--- src/rtl/lcm_pkg.sv ---
// Shared definitions for the GCD/LCM sequencer: FSM state encoding and
// the default operand width.
package lcm_pkg;

    // Default operand / gcd width; lcm is twice this.
    localparam int LCM_DATA_WIDTH = 8;

    // Sequencer states: accept, Euclid remainder loop, a/gcd quotient,
    // final multiply, result presentation.
    typedef enum logic [2:0] {
        IDLE = 3'd0,
        EUC  = 3'd1,
        QUO  = 3'd2,
        MUL  = 3'd3,
        DONE = 3'd4
    } lcm_state_t;

endpackage

--- src/rtl/lcm_seq_div.sv ---
// Combinational unsigned integer divider (restoring, one stage per
// quotient bit). Result for a zero denominator is not meaningful; the
// sequencer never presents one.
module lcm_seq_div #(
    parameter int DATA_WIDTH = 8
) (
    input  logic [DATA_WIDTH-1:0] numer,
    input  logic [DATA_WIDTH-1:0] denom,
    output logic [DATA_WIDTH-1:0] quotient,
    output logic [DATA_WIDTH-1:0] remain
);

    // part_rem[i+1] is the partial remainder entering the stage that
    // produces quotient bit i; part_rem[DATA_WIDTH] is the initial zero.
    logic [DATA_WIDTH-1:0] part_rem [0:DATA_WIDTH];

    assign part_rem[DATA_WIDTH] = '0;

    for (genvar gi = DATA_WIDTH - 1; gi >= 0; gi--) begin : g_stage
        logic [DATA_WIDTH:0] shifted;
        logic [DATA_WIDTH:0] diff;

        // Bring down the next numerator bit and trial-subtract.
        // The partial remainder is always below denom, so the shifted
        // value is below 2*denom and the MSB of the difference is a
        // clean borrow flag.
        assign shifted      = {part_rem[gi+1], numer[gi]};
        assign diff         = shifted - {1'b0, denom};
        assign quotient[gi] = ~diff[DATA_WIDTH];
        assign part_rem[gi] = diff[DATA_WIDTH] ? shifted[DATA_WIDTH-1:0]
                                               : diff[DATA_WIDTH-1:0];
    end

    assign remain = part_rem[0];

endmodule

--- src/rtl/lcm_seq.sv ---
// Multi-cycle GCD/LCM sequencer. Euclid's algorithm runs one remainder
// per cycle on a single shared divider, the same divider then forms
// a/gcd, and lcm = (a/gcd)*b is produced in the multiply state.
module lcm_seq
    import lcm_pkg::*;
#(
    parameter int DATA_WIDTH = LCM_DATA_WIDTH
) (
    input  logic                    clk,
    input  logic                    rst,
    input  logic                    in_valid,
    output logic                    in_ready,
    input  logic [DATA_WIDTH-1:0]   a,
    input  logic [DATA_WIDTH-1:0]   b,
    output logic                    out_valid,
    input  logic                    out_ready,
    output logic [DATA_WIDTH-1:0]   gcd,
    output logic [2*DATA_WIDTH-1:0] lcm,
    output logic                    zero
);

    lcm_state_t state_reg;
    lcm_state_t state_next;

    // Captured operands and Euclid working registers.
    logic [DATA_WIDTH-1:0]   a_reg;
    logic [DATA_WIDTH-1:0]   b_reg;
    logic [DATA_WIDTH-1:0]   x_reg;
    logic [DATA_WIDTH-1:0]   y_reg;
    logic [DATA_WIDTH-1:0]   g_reg;
    logic [DATA_WIDTH-1:0]   q_reg;

    // Presented results.
    logic [DATA_WIDTH-1:0]   gcd_reg;
    logic [2*DATA_WIDTH-1:0] lcm_reg;
    logic                    zero_reg;

    // Shared divider connections.
    logic [DATA_WIDTH-1:0]   div_numer;
    logic [DATA_WIDTH-1:0]   div_denom;
    logic [DATA_WIDTH-1:0]   div_quot;
    logic [DATA_WIDTH-1:0]   div_rem;

    logic                    accept;
    logic                    any_zero;
    logic                    rem_zero;

    // in_ready is forced low while reset is held so nothing can be
    // accepted on the edge reset releases.
    assign in_ready  = (state_reg == IDLE) && !rst;
    assign out_valid = (state_reg == DONE);
    assign accept    = in_valid && in_ready;
    assign any_zero  = (a == '0) || (b == '0);
    assign rem_zero  = (div_rem == '0);

    assign gcd  = gcd_reg;
    assign lcm  = lcm_reg;
    assign zero = zero_reg;

    lcm_seq_div #(
        .DATA_WIDTH(DATA_WIDTH)
    ) u_div (
        .numer    (div_numer),
        .denom    (div_denom),
        .quotient (div_quot),
        .remain   (div_rem)
    );

    // Divider operand mux: x/y while iterating, a/g for the quotient,
    // and a harmless 0/1 otherwise so the denominator is never zero.
    always_comb begin
        div_numer = '0;
        div_denom = {{(DATA_WIDTH-1){1'b0}}, 1'b1};
        case (state_reg)
            EUC: begin
                div_numer = x_reg;
                div_denom = y_reg;
            end
            QUO: begin
                div_numer = a_reg;
                div_denom = g_reg;
            end
            default: ;
        endcase
    end

    // Next-state logic.
    always_comb begin
        state_next = state_reg;
        case (state_reg)
            IDLE: begin
                if (accept) begin
                    state_next = any_zero ? DONE : EUC;
                end
            end
            EUC: begin
                if (rem_zero) begin
                    state_next = QUO;
                end
            end
            QUO:     state_next = MUL;
            MUL:     state_next = DONE;
            DONE: begin
                if (out_ready) begin
                    state_next = IDLE;
                end
            end
            default: state_next = IDLE;
        endcase
    end

    // State register.
    always_ff @(posedge clk or posedge rst) begin
        if (rst) begin
            state_reg <= IDLE;
        end else begin
            state_reg <= state_next;
        end
    end

    // Datapath registers: operand capture, Euclid step, quotient,
    // multiply and result hold.
    always_ff @(posedge clk or posedge rst) begin
        if (rst) begin
            a_reg    <= '0;
            b_reg    <= '0;
            x_reg    <= '0;
            y_reg    <= '0;
            g_reg    <= '0;
            q_reg    <= '0;
            gcd_reg  <= '0;
            lcm_reg  <= '0;
            zero_reg <= 1'b0;
        end else begin
            case (state_reg)
                IDLE: begin
                    if (accept) begin
                        a_reg <= a;
                        b_reg <= b;
                        if (any_zero) begin
                            // gcd(0,n) = n, lcm is defined as 0 here.
                            gcd_reg  <= a | b;
                            lcm_reg  <= '0;
                            zero_reg <= 1'b1;
                        end else begin
                            x_reg    <= (a > b) ? a : b;
                            y_reg    <= (a > b) ? b : a;
                            zero_reg <= 1'b0;
                        end
                    end
                end
                EUC: begin
                    if (rem_zero) begin
                        g_reg <= y_reg;
                    end else begin
                        x_reg <= y_reg;
                        y_reg <= div_rem;
                    end
                end
                QUO: begin
                    // Exact: g divides a.
                    q_reg <= div_quot;
                end
                MUL: begin
                    // Cannot overflow: q*b <= a*b < 2^(2*DATA_WIDTH).
                    lcm_reg <= {{DATA_WIDTH{1'b0}}, q_reg} *
                               {{DATA_WIDTH{1'b0}}, b_reg};
                    gcd_reg <= g_reg;
                end
                default: ;
            endcase
        end
    end

endmodule

--- config.mk ---
export PLATFORM = asap7
export DESIGN_NAME = lcm_seq
export DESIGN_NICKNAME = d
export VERILOG_FILES = /design/src/rtl/lcm_pkg.sv /design/src/rtl/lcm_seq_div.sv /design/src/rtl/lcm_seq.sv
export SDC_FILE = /design/constraint.sdc
export NUM_CORES = 1
export LEC_CHECK = 0
export ABC_AREA = 1
export BUFFER_PORTS_ARGS = -buffer_cell BUFx2_ASAP7_75t_R
export CAP_MARGIN = 20
export CORE_MARGIN = 1.5
export CORE_UTILIZATION = 35
export CORNER = TC
export DETAILED_ROUTE_END_ITERATION = 6
export GPL_ROUTABILITY_DRIVEN = 0
export PLACE_DENSITY = 0.6
export SKIP_LAST_GASP = 1
export SLEW_MARGIN = 40
export SYNTH_ARGS = -nofsm -noshare
export SYNTH_HDL_FRONTEND = slang
export SYNTH_SLANG_ARGS = --single-unit
--- constraint.sdc ---
# times in ps, capacitances in fF
create_clock -name clk -period 3460 [get_ports clk]
set_input_delay 346 -clock clk [delete_from_list [all_inputs] [get_ports clk]]
set_output_delay 346 -clock clk [all_outputs]
set_load 2 [all_outputs]
# Word-level counts from Yosys, hierarchy flattened
# Cells that the tools add are included.
[word_totals]
register_bits = 76
inputBits = 20
out_inout_bits = 27
word_cells = 86
[classes]
n_addsub = 8
mul = 1
n_lt_le_gt_ge = 1
eq_ne = 10
mux = 32
bitwise = 9
n_reduce_logical = 15
[ops]
columns = ["operator", "n"]
rows = [
  ["8-bit 2-to-1 mux", 18],
  ["8-bit case mux with 2 select lines", 5],
  ["9-bit by 8-bit subtractor with 9-bit output", 7],
  ["16-bit 2-to-1 mux", 2],
  ["16-bit case mux with 2 select lines", 1],
  ["8-bit logical NOT", 3],
  ["8-bit by 8-bit multiplier with 16-bit output", 1],
  ["3-bit case mux with 5 select lines", 1],
  ["3-bit 2-to-1 mux", 4],
  ["2-bit inequality test (second input constant)", 5],
  ["1-bit by 8-bit subtractor with 9-bit output", 1],
  ["8-bit > comparator", 1],
  ["1-bit inverter", 8],
  ["8-bit OR", 1],
  ["3-bit by 2-bit == test with 1-bit output (second input constant)", 2],
  ["3-bit AND reduction", 2],
  ["2-bit AND reduction", 2],
  ["4-bit AND reduction", 1],
  ["2-bit nonzero test", 2],
  ["3-bit by 1-bit == test with 1-bit output (second input constant)", 1],
  ["3-bit == test (second input constant)", 1],
  ["3-bit logical NOT", 1],
  ["1-bit logical AND", 2],
  ["2-bit by 1-bit inequality test with 1-bit output (second input constant)", 1],
  ["other kinds (3)", 3],
]

# Logic depth before layout (Yosys ltp)
# Gate-level depths: netlist of run 1.
[logic_depth]
depth_word = 21
ltp_mapped = 65
mapped_depth_nobuf = 60

# Hierarchy
# From an unflattened synthesis of run 1, not the netlist that was laid out.
[unflattened]
cells_unflattened = 1244
area_unflattened_um2 = 143.715
[modules_own_cells]
columns = ["mod", "n_inst", "cells_each", "area_each_um2", "seq_area_each_um2"]
rows = [
  ["lcm_seq", 1, 797, 97.176, 28.810],
  ["lcm_seq_div", 1, 447, 46.539, 0.000],
]

# Worst setup path after synthesis of run 1
# Ideal clock, no wire load.
[synth_timing]
kind = "register to register"
start = "reg state_reg[2]"
end = "reg x_reg[7]"
setup_ps = 21.0
t_arrival_ps = 1567.3
required_ps = 3439.0
slack_ps = 1871.7
path_stages_with_launch = 61
path_buffers = 4
synth_period_minus_slack_ps = 1588.3
path_cell_list = "DFFASRHQNx1 NAND2x2 NOR2x2 AND2x2 OAI21x1 AOI221x1 AOI21x1 FAx1 INVx1 OA21x2 OAI21x1 NOR2x1 XOR2x2 FAx1 AOI21x1 OAI21x1 NOR2x1 XOR2x2 [25 not listed] AND2x2 INVx1 FAx1 INVx1 OAI21x1 AOI21x1 INVx1 OAI21x1 BUFx6f NAND2x1 NAND2x1 NOR2x1 NAND2x1 NOR2x1 AOI21x1 BUFx6f OAI21x1 NAND2x2"
[synth_between]
elab_chain_len = 21
word_cells_on_any_way = 30
classes_between = "add/sub (8); eq/ne (5); mux (11); reduce/logical (6)"
[synth_rtl]
columns = ["element", "line", "text"]
rows = [
  ["start, declared", "lcm_seq.sv:22", "lcm_state_t state_reg;"],
  ["start signal, assigned", "lcm_seq.sv:117", "state_reg <= state_next;"],
  ["3-bit by 2-bit == test with 1-bit output / 3-bit by 1-bit == test with 1-bit output (equally long branches)", "lcm_seq.sv:74, lcm_seq.sv:135", ""],
  ["8-bit case mux with 2 select lines", "lcm_seq.sv:74", "case (state_reg)"],
  ["1-bit by 8-bit subtractor with 9-bit output", "lcm_seq_div.sv:28", "assign diff = shifted - {1'b0, denom};"],
  ["8-bit 2-to-1 mux", "lcm_seq_div.sv:30", "assign part_rem[gi] = diff[DATA_WIDTH] ? shifted[DATA_WIDTH-1:0]"],
  ["9-bit by 8-bit subtractor with 9-bit output", "lcm_seq_div.sv:28", ""],
  ["8-bit 2-to-1 mux", "lcm_seq_div.sv:30", ""],
  ["9-bit by 8-bit subtractor with 9-bit output", "lcm_seq_div.sv:28", ""],
  ["8-bit 2-to-1 mux", "lcm_seq_div.sv:30", ""],
  ["[5 not listed]", "--", ""],
  ["8-bit 2-to-1 mux", "lcm_seq_div.sv:30", ""],
  ["9-bit by 8-bit subtractor with 9-bit output", "lcm_seq_div.sv:28", ""],
  ["8-bit 2-to-1 mux", "lcm_seq_div.sv:30", ""],
  ["9-bit by 8-bit subtractor with 9-bit output", "lcm_seq_div.sv:28", ""],
  ["8-bit 2-to-1 mux", "lcm_seq_div.sv:30", ""],
  ["8-bit logical NOT", "lcm_seq.sv:54", "assign rem_zero = (div_rem == '0);"],
  ["2-bit inequality test (no source line)", "--", ""],
  ["4-bit AND reduction (no source line)", "--", ""],
  ["end signal, assigned", "lcm_seq.sv:146", "x_reg <= (a > b) ? a : b;"],
  ["end signal, assigned", "lcm_seq.sv:156", "x_reg <= y_reg;"],
  ["end, declared", "lcm_seq.sv:28", "logic [DATA_WIDTH-1:0] x_reg;"],
]
# Parallel ways exist; a longest one is shown, timed or not.
# A chain may end at the register's enable or synchronous reset.

# Worst setup path after layout of run 1
[layout_timing]
start = "reg state_reg[0]"
end = "reg g_reg[0]"
[layout_between]
elab_chain_len = 20
word_cells_on_any_way = 22
classes_between = "add/sub (8); eq/ne (2); mux (10); reduce/logical (2)"
[layout_rtl]
columns = ["element", "line", "text"]
rows = [
  ["3-bit by 2-bit == test with 1-bit output / 3-bit by 1-bit == test with 1-bit output (equally long branches)", "lcm_seq.sv:74, lcm_seq.sv:135", ""],
  ["8-bit case mux with 2 select lines", "lcm_seq.sv:74", ""],
  ["1-bit by 8-bit subtractor with 9-bit output", "lcm_seq_div.sv:28", ""],
  ["8-bit 2-to-1 mux", "lcm_seq_div.sv:30", ""],
  ["9-bit by 8-bit subtractor with 9-bit output", "lcm_seq_div.sv:28", ""],
  ["8-bit 2-to-1 mux", "lcm_seq_div.sv:30", ""],
  ["9-bit by 8-bit subtractor with 9-bit output", "lcm_seq_div.sv:28", ""],
  ["8-bit 2-to-1 mux", "lcm_seq_div.sv:30", ""],
  ["[4 not listed]", "--", ""],
  ["9-bit by 8-bit subtractor with 9-bit output", "lcm_seq_div.sv:28", ""],
  ["8-bit 2-to-1 mux", "lcm_seq_div.sv:30", ""],
  ["9-bit by 8-bit subtractor with 9-bit output", "lcm_seq_div.sv:28", ""],
  ["8-bit 2-to-1 mux", "lcm_seq_div.sv:30", ""],
  ["9-bit by 8-bit subtractor with 9-bit output", "lcm_seq_div.sv:28", ""],
  ["8-bit 2-to-1 mux", "lcm_seq_div.sv:30", ""],
  ["8-bit logical NOT", "lcm_seq.sv:54", ""],
  ["2-bit AND reduction (no source line) (*)", "--", ""],
  ["end signal, assigned", "lcm_seq.sv:154", "g_reg <= y_reg;"],
  ["end, declared", "lcm_seq.sv:30", "logic [DATA_WIDTH-1:0] g_reg;"],
]
# Every way passes the cells marked *; elsewhere a longest branch is shown, timed or not.

==> impl_metrics.yaml, run 1 <==
clocking:
  clk_latency_ps: 66
  cts_setup_buffers: 0
  cts_tree: "done"
  clockRootBuffer: "BUFx4"
  htree_levels: 3
  numCtsBuffers: 9
  cts_buffer_depth: 2
  cts.sinks: 76
  cts_resized: 0
  clkTransAtPathRegs_ps: 27
  hold_buffers: 0
finish:
  area_growth_pct: 6.56
  num-nets-final: 1369
  fillerInstances: 1984
  layoutNonFillerInstCount: 1452
  drive_gt1_frac: 0.175
  final_area_um2: 149
  largest_register_ffs: 16
  num_antenna_cells: 0
synth:
  synthCells: 1213
  synth.top_cells.by_count: "230 x INVx1, 179 x NOR2x1, 118 x NAND2x1, 100 x OAI21x1, 89 x AO21x1"
  synth_top_cell_by_area: "DFFASRHQNx1"
  synth_area_um2: 139
  synth.avg_cell_area_um2: 0.115
  ys_async_sr_fraction: 1.00
  synth_cell_types: 43
  yosysMostFrequentCell: "INVx1"
  synth_top_area_share: 0.207
  synthTopCellsByArea: "DFFASRHQNx1 21%, NOR2x1 11%, OAI21x1 8.4%, NAND2x1 7.4%, INVx1 7.2%"
  ys.warnings.count: 1
  ys.flop_type: "DFFASRHQNx1"
  synth_seq_cells: 76
  seq_area_frac_synth: 0.207
timing:
  finalSetupViolations: 0
  hold_slack_ps: 55.2
  hold_violations: 0
  fin_crit_sh: 0.572
  fmax_mhz: 506
  maxSlewViolCount: 0
  rsz0062_at_grt: "no"
  skew_ps: 5.48
  period_needed_ps: 1978
  fin_tns_setup_ps: 0
  max_slew_margin: 0.470
  worstMarginPinSlew_ps: 170
placement:
  portBuffers: 46
  dp_hpwl_um: 2420
  placed_area_um2: 146
  placed_cells: 1434
route:
  drt_iter0_drc: 205
  ant_nets: 0
  wire_per_inst_um: 2.04
  num_vias: 9698
  first_pass_iters: 4
  drc: 0
  drt-total-wl_um: 2960
  via_per_inst: 6.68
die:
  ioPinCount: 47
  rows: 73
  die_h_um: 23.0
  core_um2: 393
  die_area_um2: 527
  initial_core_util: 0.355
  fp.dieW_um: 23.0
global_routing:
  grt_pass1_vias: 8959
  grt_pass1_wl_um: 4730
  grt_start_max_net_pins: 46
  grt_use_total: 0.0684
  gr-total-overflow: 0
worst_setup_path:
  max_stage_delay_ps: 121
  crit_path_max_fanout: 18
  cpMostUsedCell: "OAI21x1"
  start_kind: "flip-flop"
  critPathKind: "reg -> reg"
  critical_path_arrival_ps: 2026
  required_ps: 3508
  cp_slowest_cell: "DFFASRHQNx1"
  worstSetupEndpointType: "flip-flop"
worst_hold_path:
  min_path_type: "reg -> reg"
flow_run:
  maxCapViolCount: 0
outcome:
  status: "finished, final reports clean"
## cell type report
class                      count  area, µm²  area share
tie                           76       3.32      0.0224
timing repair buffer          56       4.78      0.0322
inverter                     237       10.5      0.0709
clock inverter                 4      0.335     0.00226
clock buffer                  12       1.53      0.0103
multi-input combinational    845       94.9       0.639
tap                          146       4.26      0.0287
sequential                    76       28.8       0.194
## layer usage
layer,track usage,up-vias,wire length (µm)
M3,0.139,391,1460
M5,0.00933,0,25
M1,-,3791,-
M7,0,-,0
M6,0,0,0
M4,0.0106,28,218
M2,0.172,5488,1260
## worst paths after layout
kind	cells after the start	end	start	slack (ps)
worst max-delay path	57	g_reg[0]	state_reg[0]	1482
worst min-delay path	1	lcm[6]	lcm[6]	55
worst max register to register	57	g_reg[0]	state_reg[0]	1482
worst min register to register	1	lcm[6]	lcm[6]	55
max in group asynchronous	3	b_reg[3]	rst	3016
min in group asynchronous	2	a_reg[1]	rst	307
## critical path: cells and delay by family, from the launching register on
family	cells	cell delay, ps
XOR/XNOR	4	152
buffers and inverters	8	166
AND/OR/NAND/NOR	20	561
AO/OA/AOI/OAI	20	740
flip-flops	1	121
adder cells (fa/ha/maj)	5	190
## kinds of logic after synthesis
| logic type | Yosys count | synth area share |
|---|---|---|
| buffers and inverters | 291 | 0.112 |
| flip-flops | 76 | 0.207 |
| AO/OA/AOI/OAI | 306 | 0.239 |
| other | 1 | 0.000314 |
| AND/OR/NAND/NOR | 434 | 0.307 |
| XOR/XNOR | 56 | 0.0645 |
| adder cells (fa/ha/maj) | 49 | 0.0712 |
## through the flow
| step | setup WS [ps] | util |
|---|---|---|
| after global placement | 1491 | 0.370 |
| after CTS | 1468 | 0.377 |
| after global routing | 1377 | 0.378 |
| after floorplan | 1872 | - |
| after detailed placement | 1470 | 0.372 |
| final | 1482 | 0.378 |
## cells in the final DEF (no fill, tap or decap), types with 9 or more instances in the layout
| cell type | Yosys | final |
|---|---|---|
| AND3x1 | 12 | 12 |
| NAND2x2 | 15 | 15 |
| OAI21x1 | 100 | 100 |
| BUFx4 | 2 | 9 |
| FAx1 | 48 | 48 |
| BUFx2 | 34 | 46 |
| AND2x2 | 36 | 36 |
| AOI21x1 | 60 | 60 |
| NAND3x1 | 34 | 34 |
| AO32x1 | 16 | 16 |
| DFFASRHQNx1 | 76 | 76 |
| AO21x1 | 89 | 89 |
| NOR3x1 | 12 | 12 |
| OA21x2 | 22 | 22 |
| NAND2x1 | 118 | 118 |
| TIEHIx1 | 1 | 76 |
| INVx1 | 230 | 228 |
| NOR2x1 | 179 | 179 |
| XOR2x2 | 52 | 52 |
Power of run 1 is not shown: default switching activity piles up to over one toggle a cycle in this logic, so the estimate is an artifact.
==> inputs of run 2 (changes only) <==
- ABC_AREA: 1 -> 0
- PLACE_DENSITY: 0.6 -> 0.61
- clock period: 3460 -> 1656 ps (I/O delays scaled with it)
==> impl_metrics.yaml, run 2 <==
global_routing:
  grt_pass1_wl_um: 5380
  grt_use_total: 0.0773
  gr-total-overflow: 0
  grt_start_max_net_pins: 57
  grt_pass1_vias: 9721
route:
  num_vias: 11338
  first_pass_iters: 4
  wl_m2_um: 1400
  drt_iter0_drc: 281
  m4_wirelength_um: 305
  drt-total-wl_um: 3500
  highest_layer: "M5"
  wire_per_inst_um: 2.47
  ant_nets: 0
  wl_m3_um: 1740
  drc: 0
  via_per_inst: 8.00
timing:
  fin_tns_setup_ps: 0
  period_needed_ps: 1599
  max_slew_margin: 0.542
  hold_violations: 0
  fin_crit_sh: 0.966
  skew_ps: 4.80
  worstMarginPinSlew_ps: 147
  maxSlewViolCount: 0
  rsz0062_at_grt: "no"
  finalSetupViolations: 0
  fmax_mhz: 625
  setup_ws_ps: 56.7
die:
  ioPinCount: 47
  fp.dieW_um: 23.2
  core_um2: 401
  rows: 74
  die_h_um: 23.2
  die_area_um2: 536
  initial_core_util: 0.354
clocking:
  clockRootBuffer: "BUFx4"
  clk_latency_ps: 66
  cts_buffer_depth: 2
  htree_levels: 3
  hold_buffers: 0
  numCtsBuffers: 9
  cts.sinks: 76
  cts_tree: "done"
  clkTransAtPathRegs_ps: 25
placement:
  placed_area_um2: 149
  placed_cells: 1384
  portBuffers: 46
  place_ws_ps: -34.5
  dp_hpwl_um: 2630
finish:
  layoutNonFillerInstCount: 1417
  num-nets-final: 1334
  final_area_um2: 152
  final_cell_mix: "143 x INVx1, 77 x NOR2x1, 76 x DFFASRHQNx1, 76 x TIEHIx1, 74 x AO21x1"
  drive_gt1_frac: 0.325
  area_growth_pct: 7.18
  fillerInstances: 2001
  largest_register_ffs: 16
  num_antenna_cells: 0
  final_common_cell: "INVx1"
worst_setup_path:
  crit_start: "state_reg[1]"
  cp_slowest_cell: "DFFASRHQNx1"
  critical_path_arrival_ps: 1661
  crit_path_max_fanout: 19
  critPathKind: "reg -> reg"
  reg2reg_slack_ps: 57
  start_kind: "flip-flop"
  required_ps: 1717
  cpMostUsedCell: "FAx1"
  max_stage_delay_ps: 69
  timing.rr.start: "state_reg[1]"
  worstSetupEndpointType: "flip-flop"
outcome:
  status: "finished, final reports clean"
worst_hold_path:
  hold_path_startpoint: "lcm[8]"
  min_path_type: "reg -> reg"
synth:
  synth.avg_cell_area_um2: 0.121
  synth_seq_cells: 76
  ys_async_sr_fraction: 1.00
  synth_area_um2: 142
  synth_top_cell_by_area: "DFFASRHQNx1"
  synthTopCellsByArea: "DFFASRHQNx1 20%, FAx1 6.9%, XNOR2x2 5.5%, OA21x2 4.8%, NOR2x1 4.7%"
  synth_cell_types: 47
  seq_area_frac_synth: 0.203
  synth.top_cells.by_count: "144 x INVx1, 77 x NOR2x1, 76 x DFFASRHQNx1, 74 x AO21x1, 74 x NAND2x1"
  ys.flop_type: "DFFASRHQNx1"
  synthCells: 1173
  synth_top_area_share: 0.203
  yosysMostFrequentCell: "INVx1"
  ys.warnings.count: 1
flow_run:
  maxCapViolCount: 0
run 2: cell types whose count changed in the layout (fill, tap and decap cells not counted), moves of 30 or more:
cell	delta
NOR2x1	-102
INVx1	-85
OAI21x1	-68
XNOR2x2	+46
NAND2x1	-45
OA21x2	+45
XOR2x2	-41
OA211x2	+36
AOI21x1	-32
BUFx3	+32
OR3x1	+32
OR4x1	+30
run 2: worst paths after layout:
path                            end  depth (start not counted)
setup reg to reg           x_reg[6]                         46
hold / removal               lcm[8]                          1
min in group asynchronous  a_reg[0]                          2
max in group asynchronous   lcm[13]                          5
hold reg to reg              lcm[8]                          1
setup / recovery           x_reg[6]                         46
run 2: cell families (layout without fill, tap and decap cells):
group	count (synthesis)	count (layout)	share of synthesized area
other	1	76	0.000308
flip-flops	76	76	0.203
buffers and inverters	226	246	0.0908
AND/OR/NAND/NOR	404	405	0.265
adder cells (fa/ha/maj)	68	68	0.0874
XOR/XNOR	61	61	0.0689
AO/OA/AOI/OAI	337	337	0.285
run 2: cell type report:
type	count	area, µm²	share of cell area
multi-input cells	871	101	0.660
clock inverters	3	0.248	0.00163
repair buffers	85	7.20	0.0473
well taps	148	4.32	0.0283
flip-flops and latches	76	28.8	0.189
clock buffers	11	1.33	0.00871
inverters	147	6.52	0.0428
tie cells	76	3.32	0.0218
run 2: what timing repair did:
item                                    in CTS  in global routing
pin swaps                                    1                  6
endpoints found under the setup margin      25                 26
gates cloned                                 0                  1
resized for setup                            1                  2
setup buffers                                1                 15
run 2: critical path, delay by kind of cell (launching register included):
family	cells	cell delay (ps)
xor+xnor	4	156
fa+ha+maj	7	247
buf+inv	7	171
flops	1	69
simple gates	15	473
compound gates	13	457
run 2: per-layer routing:
| layer | track usage | vias up |
|---|---|---|
| M1 | - | 4095 |
| M2 | 0.191 | 6510 |
| M3 | 0.156 | 680 |
| M4 | 0.0154 | 53 |
| M5 | 0.0126 | 0 |
| M6 | 0 | 0 |
| M7 | 0 | - |
run 2: per-stage QoR:
stage / hold WS [ps] / util
global route: 57.7 / 0.380
floorplan: 55.2 / -
detailed placement: 57.4 / 0.370
CTS: 56.7 / 0.374
global placement: 57.1 / 0.370
finish: 56.0 / 0.380
Power of run 2 is left out for the same reason.
==> inputs of run 3 (changes only) <==
- BUFFER_PORTS_ARGS: -buffer_cell BUFx2_ASAP7_75t_R -> -buffer_cell BUFx3_ASAP7_75t_R
- SYNTH_HIERARCHICAL: default -> 1
- SYNTH_MINIMUM_KEEP_SIZE: default -> 0
==> impl_metrics.yaml, run 3 <==
outcome:
  status: "finished, final reports clean"
die:
  die_h_um: 22.1
  initial_core_util: 0.355
  core_um2: 360
  fp.dieW_um: 22.1
  die_area_um2: 489
  rows: 70
  ioPinCount: 47
route:
  ant_nets: 0
  via_per_inst: 7.13
  num_vias: 9619
  drt-total-wl_um: 2830
  first_pass_iters: 4
  wire_per_inst_um: 2.10
  drc: 0
  drt_iter0_drc: 197
global_routing:
  grt_pass1_vias: 8648
  grt_use_total: 0.0700
  gr-total-overflow: 0
  grt_start_max_net_pins: 45
  grt_pass1_wl_um: 4490
finish:
  largest_register_ffs: 16
  num_antenna_cells: 0
  layoutNonFillerInstCount: 1350
  drive_gt1_frac: 0.352
  final_cell_mix: "134 x BUFx3, 130 x INVx1, 119 x NOR2x1"
  final_area_um2: 145
  final_common_cell: "BUFx3"
  fillerInstances: 1815
  area_growth_pct: 13.5
  fin_util: 0.403
  num-nets-final: 1271
clocking:
  cts.sinks: 76
  cts_buffer_depth: 2
  clkTransAtPathRegs_ps: 26
  hold_buffers: 0
  numCtsBuffers: 9
  htree_levels: 3
  clk_latency_ps: 66
  cts_tree: "done"
  clockRootBuffer: "BUFx4"
timing:
  rsz0062_at_grt: "yes"
  worstMarginPinSlew_ps: 161
  skew_ps: 5.03
  finalSetupViolations: 0
  maxSlewViolCount: 0
  fmax_mhz: 609
  period_needed_ps: 1643
  fin_crit_sh: 0.992
  hold_violations: 0
  max_slew_margin: 0.495
worst_setup_path:
  crit_buf_inv: 9
  critPathKind: "reg -> reg"
  cp_slowest_cell: "DFFASRHQNx1"
  worstSetupEndpointType: "flip-flop"
  reg2reg_slack_ps: 13
  required_ps: 1716
  start_kind: "flip-flop"
  critical_path_arrival_ps: 1703
  r2r_cells: 57
  cpMostUsedCell: "FAx1"
  timing.rr.start: "state_reg[1]"
  crit_start: "state_reg[1]"
  max_stage_delay_ps: 67
  regToRegEndpoint: "y_reg[6]"
  crit_path_max_fanout: 9
  crit_cells: 57
  critPathCapture: "y_reg[6]"
  cpLargestDelayFamily: "simple AND/OR/NAND/NOR gates"
flow_run:
  maxCapViolCount: 0
placement:
  placed_cells: 1322
  dp_hpwl_um: 2180
  portBuffers: 46
  placed_area_um2: 142
synth:
  ys.flop_type: "DFFASRHQNx1"
  seq_area_frac_synth: 0.225
  ys.warnings.count: 33
  synth_seq_cells: 76
  ys_async_sr_fraction: 1.00
  synthCells: 1035
  synth_top_cell_by_area: "DFFASRHQNx1"
  synth_area_um2: 128
  synth_top_area_share: 0.225
  yosysMostFrequentCell: "INVx1"
  synth.avg_cell_area_um2: 0.124
  synth.top_cells.by_count: "133 x INVx1, 120 x NOR2x1, 76 x DFFASRHQNx1, 72 x NAND2x1, 68 x OA21x2"
  synth_cell_types: 50
  synthTopCellsByArea: "DFFASRHQNx1 23%, NOR2x1 8.2%, FAx1 7.3%, XNOR2x2 6.0%, OA21x2 5.4%"
worst_hold_path:
  min_path_type: "reg -> reg"
## run 3: cell types whose count changed after synthesis, moves of 10 or more
cell,delta
OAI21x1,-19
OR4x1,-12
INVx1,-11
AOI21x1,-18
NOR2x1,+43
AND2x2,-23
OA22x2,-10
AND4x1,-19
OA211x2,-19
AO32x1,-15
BUFx2,-19
## run 3: how the worst min path moves through the flow
stage               slack, ps  cells after the start  endpoint  startpoint
CTS                        56                      1    lcm[9]      lcm[9]
global route               59                      1    lcm[9]      lcm[9]
floorplan                  55                      1    lcm[0]      lcm[0]
finish                     55                      1    lcm[9]      lcm[9]
global placement           57                      1    lcm[0]      lcm[0]
detailed placement         57                      1    lcm[9]      lcm[9]
## run 3: cell families (layout without fill, tap and decap cells)
logic type	count (synthesis)	after routing	share of synthesized area
compound gates	244	244	0.225
flops	76	76	0.225
other cells	1	76	0.000342
simple gates	383	383	0.277
fa+ha+maj	66	66	0.0940
xor+xnor	67	67	0.0845
buf+inv	198	298	0.0933
## run 3: through the flow
| stage | hold slack (ps) | setup TNS (ps) | setup WS (ps) |
|---|---|---|---|
| 5_1_grt | 58.7 | -585 | -39.5 |
| 2_1_floorplan | 54.8 | -4979 | -209 |
| 3_5_place_dp | 56.6 | 0 | 11.0 |
| 6_report | 55.3 | 0 | 13.1 |
| 4_1_cts | 55.6 | 0 | 2.44 |
| 3_3_place_gp | 56.8 | 0 | 27.2 |
## run 3: per-layer routing
metal  vias up  global-route usage  wire length (µm)
M7           -                   0                 0
M6           0                   0                 0
M5           0              0.0110                37
M4          31             0.00971               208
M3         444               0.143              1420
M2        5530               0.175              1160
M1        3614                   -                 -
## run 3: layout make-up
cell class | count | area (µm²) | share of cell area
Multi-Input combinational cell | 760 | 87.6 | 0.604
Sequential cell | 76 | 28.8 | 0.199
Timing Repair Buffer | 147 | 13.7 | 0.0941
Inverter | 135 | 5.98 | 0.0412
Tap cell | 140 | 4.08 | 0.0281
Tie cell | 76 | 3.32 | 0.0229
Clock buffer | 10 | 1.09 | 0.00754
Clock inverter | 6 | 0.583 | 0.00402
## run 3: what timing repair did
| item | 4_1_cts | 5_1_grt |
|---|---|---|
| setup endpoints to repair | 0 | 24 |
| gates resized for setup | 0 | 6 |
| setup buffers | 0 | 9 |
## run 3: worst register-to-register path: cells and delay by family (launching register included)
family | cells | stage delay (ps)
buf+inv | 9 | 207
flops | 1 | 67
xor+xnor | 5 | 191
compound gates | 17 | 458
simple gates | 20 | 532
fa+ha+maj | 6 | 183
Power of run 3 is left out for the same reason.
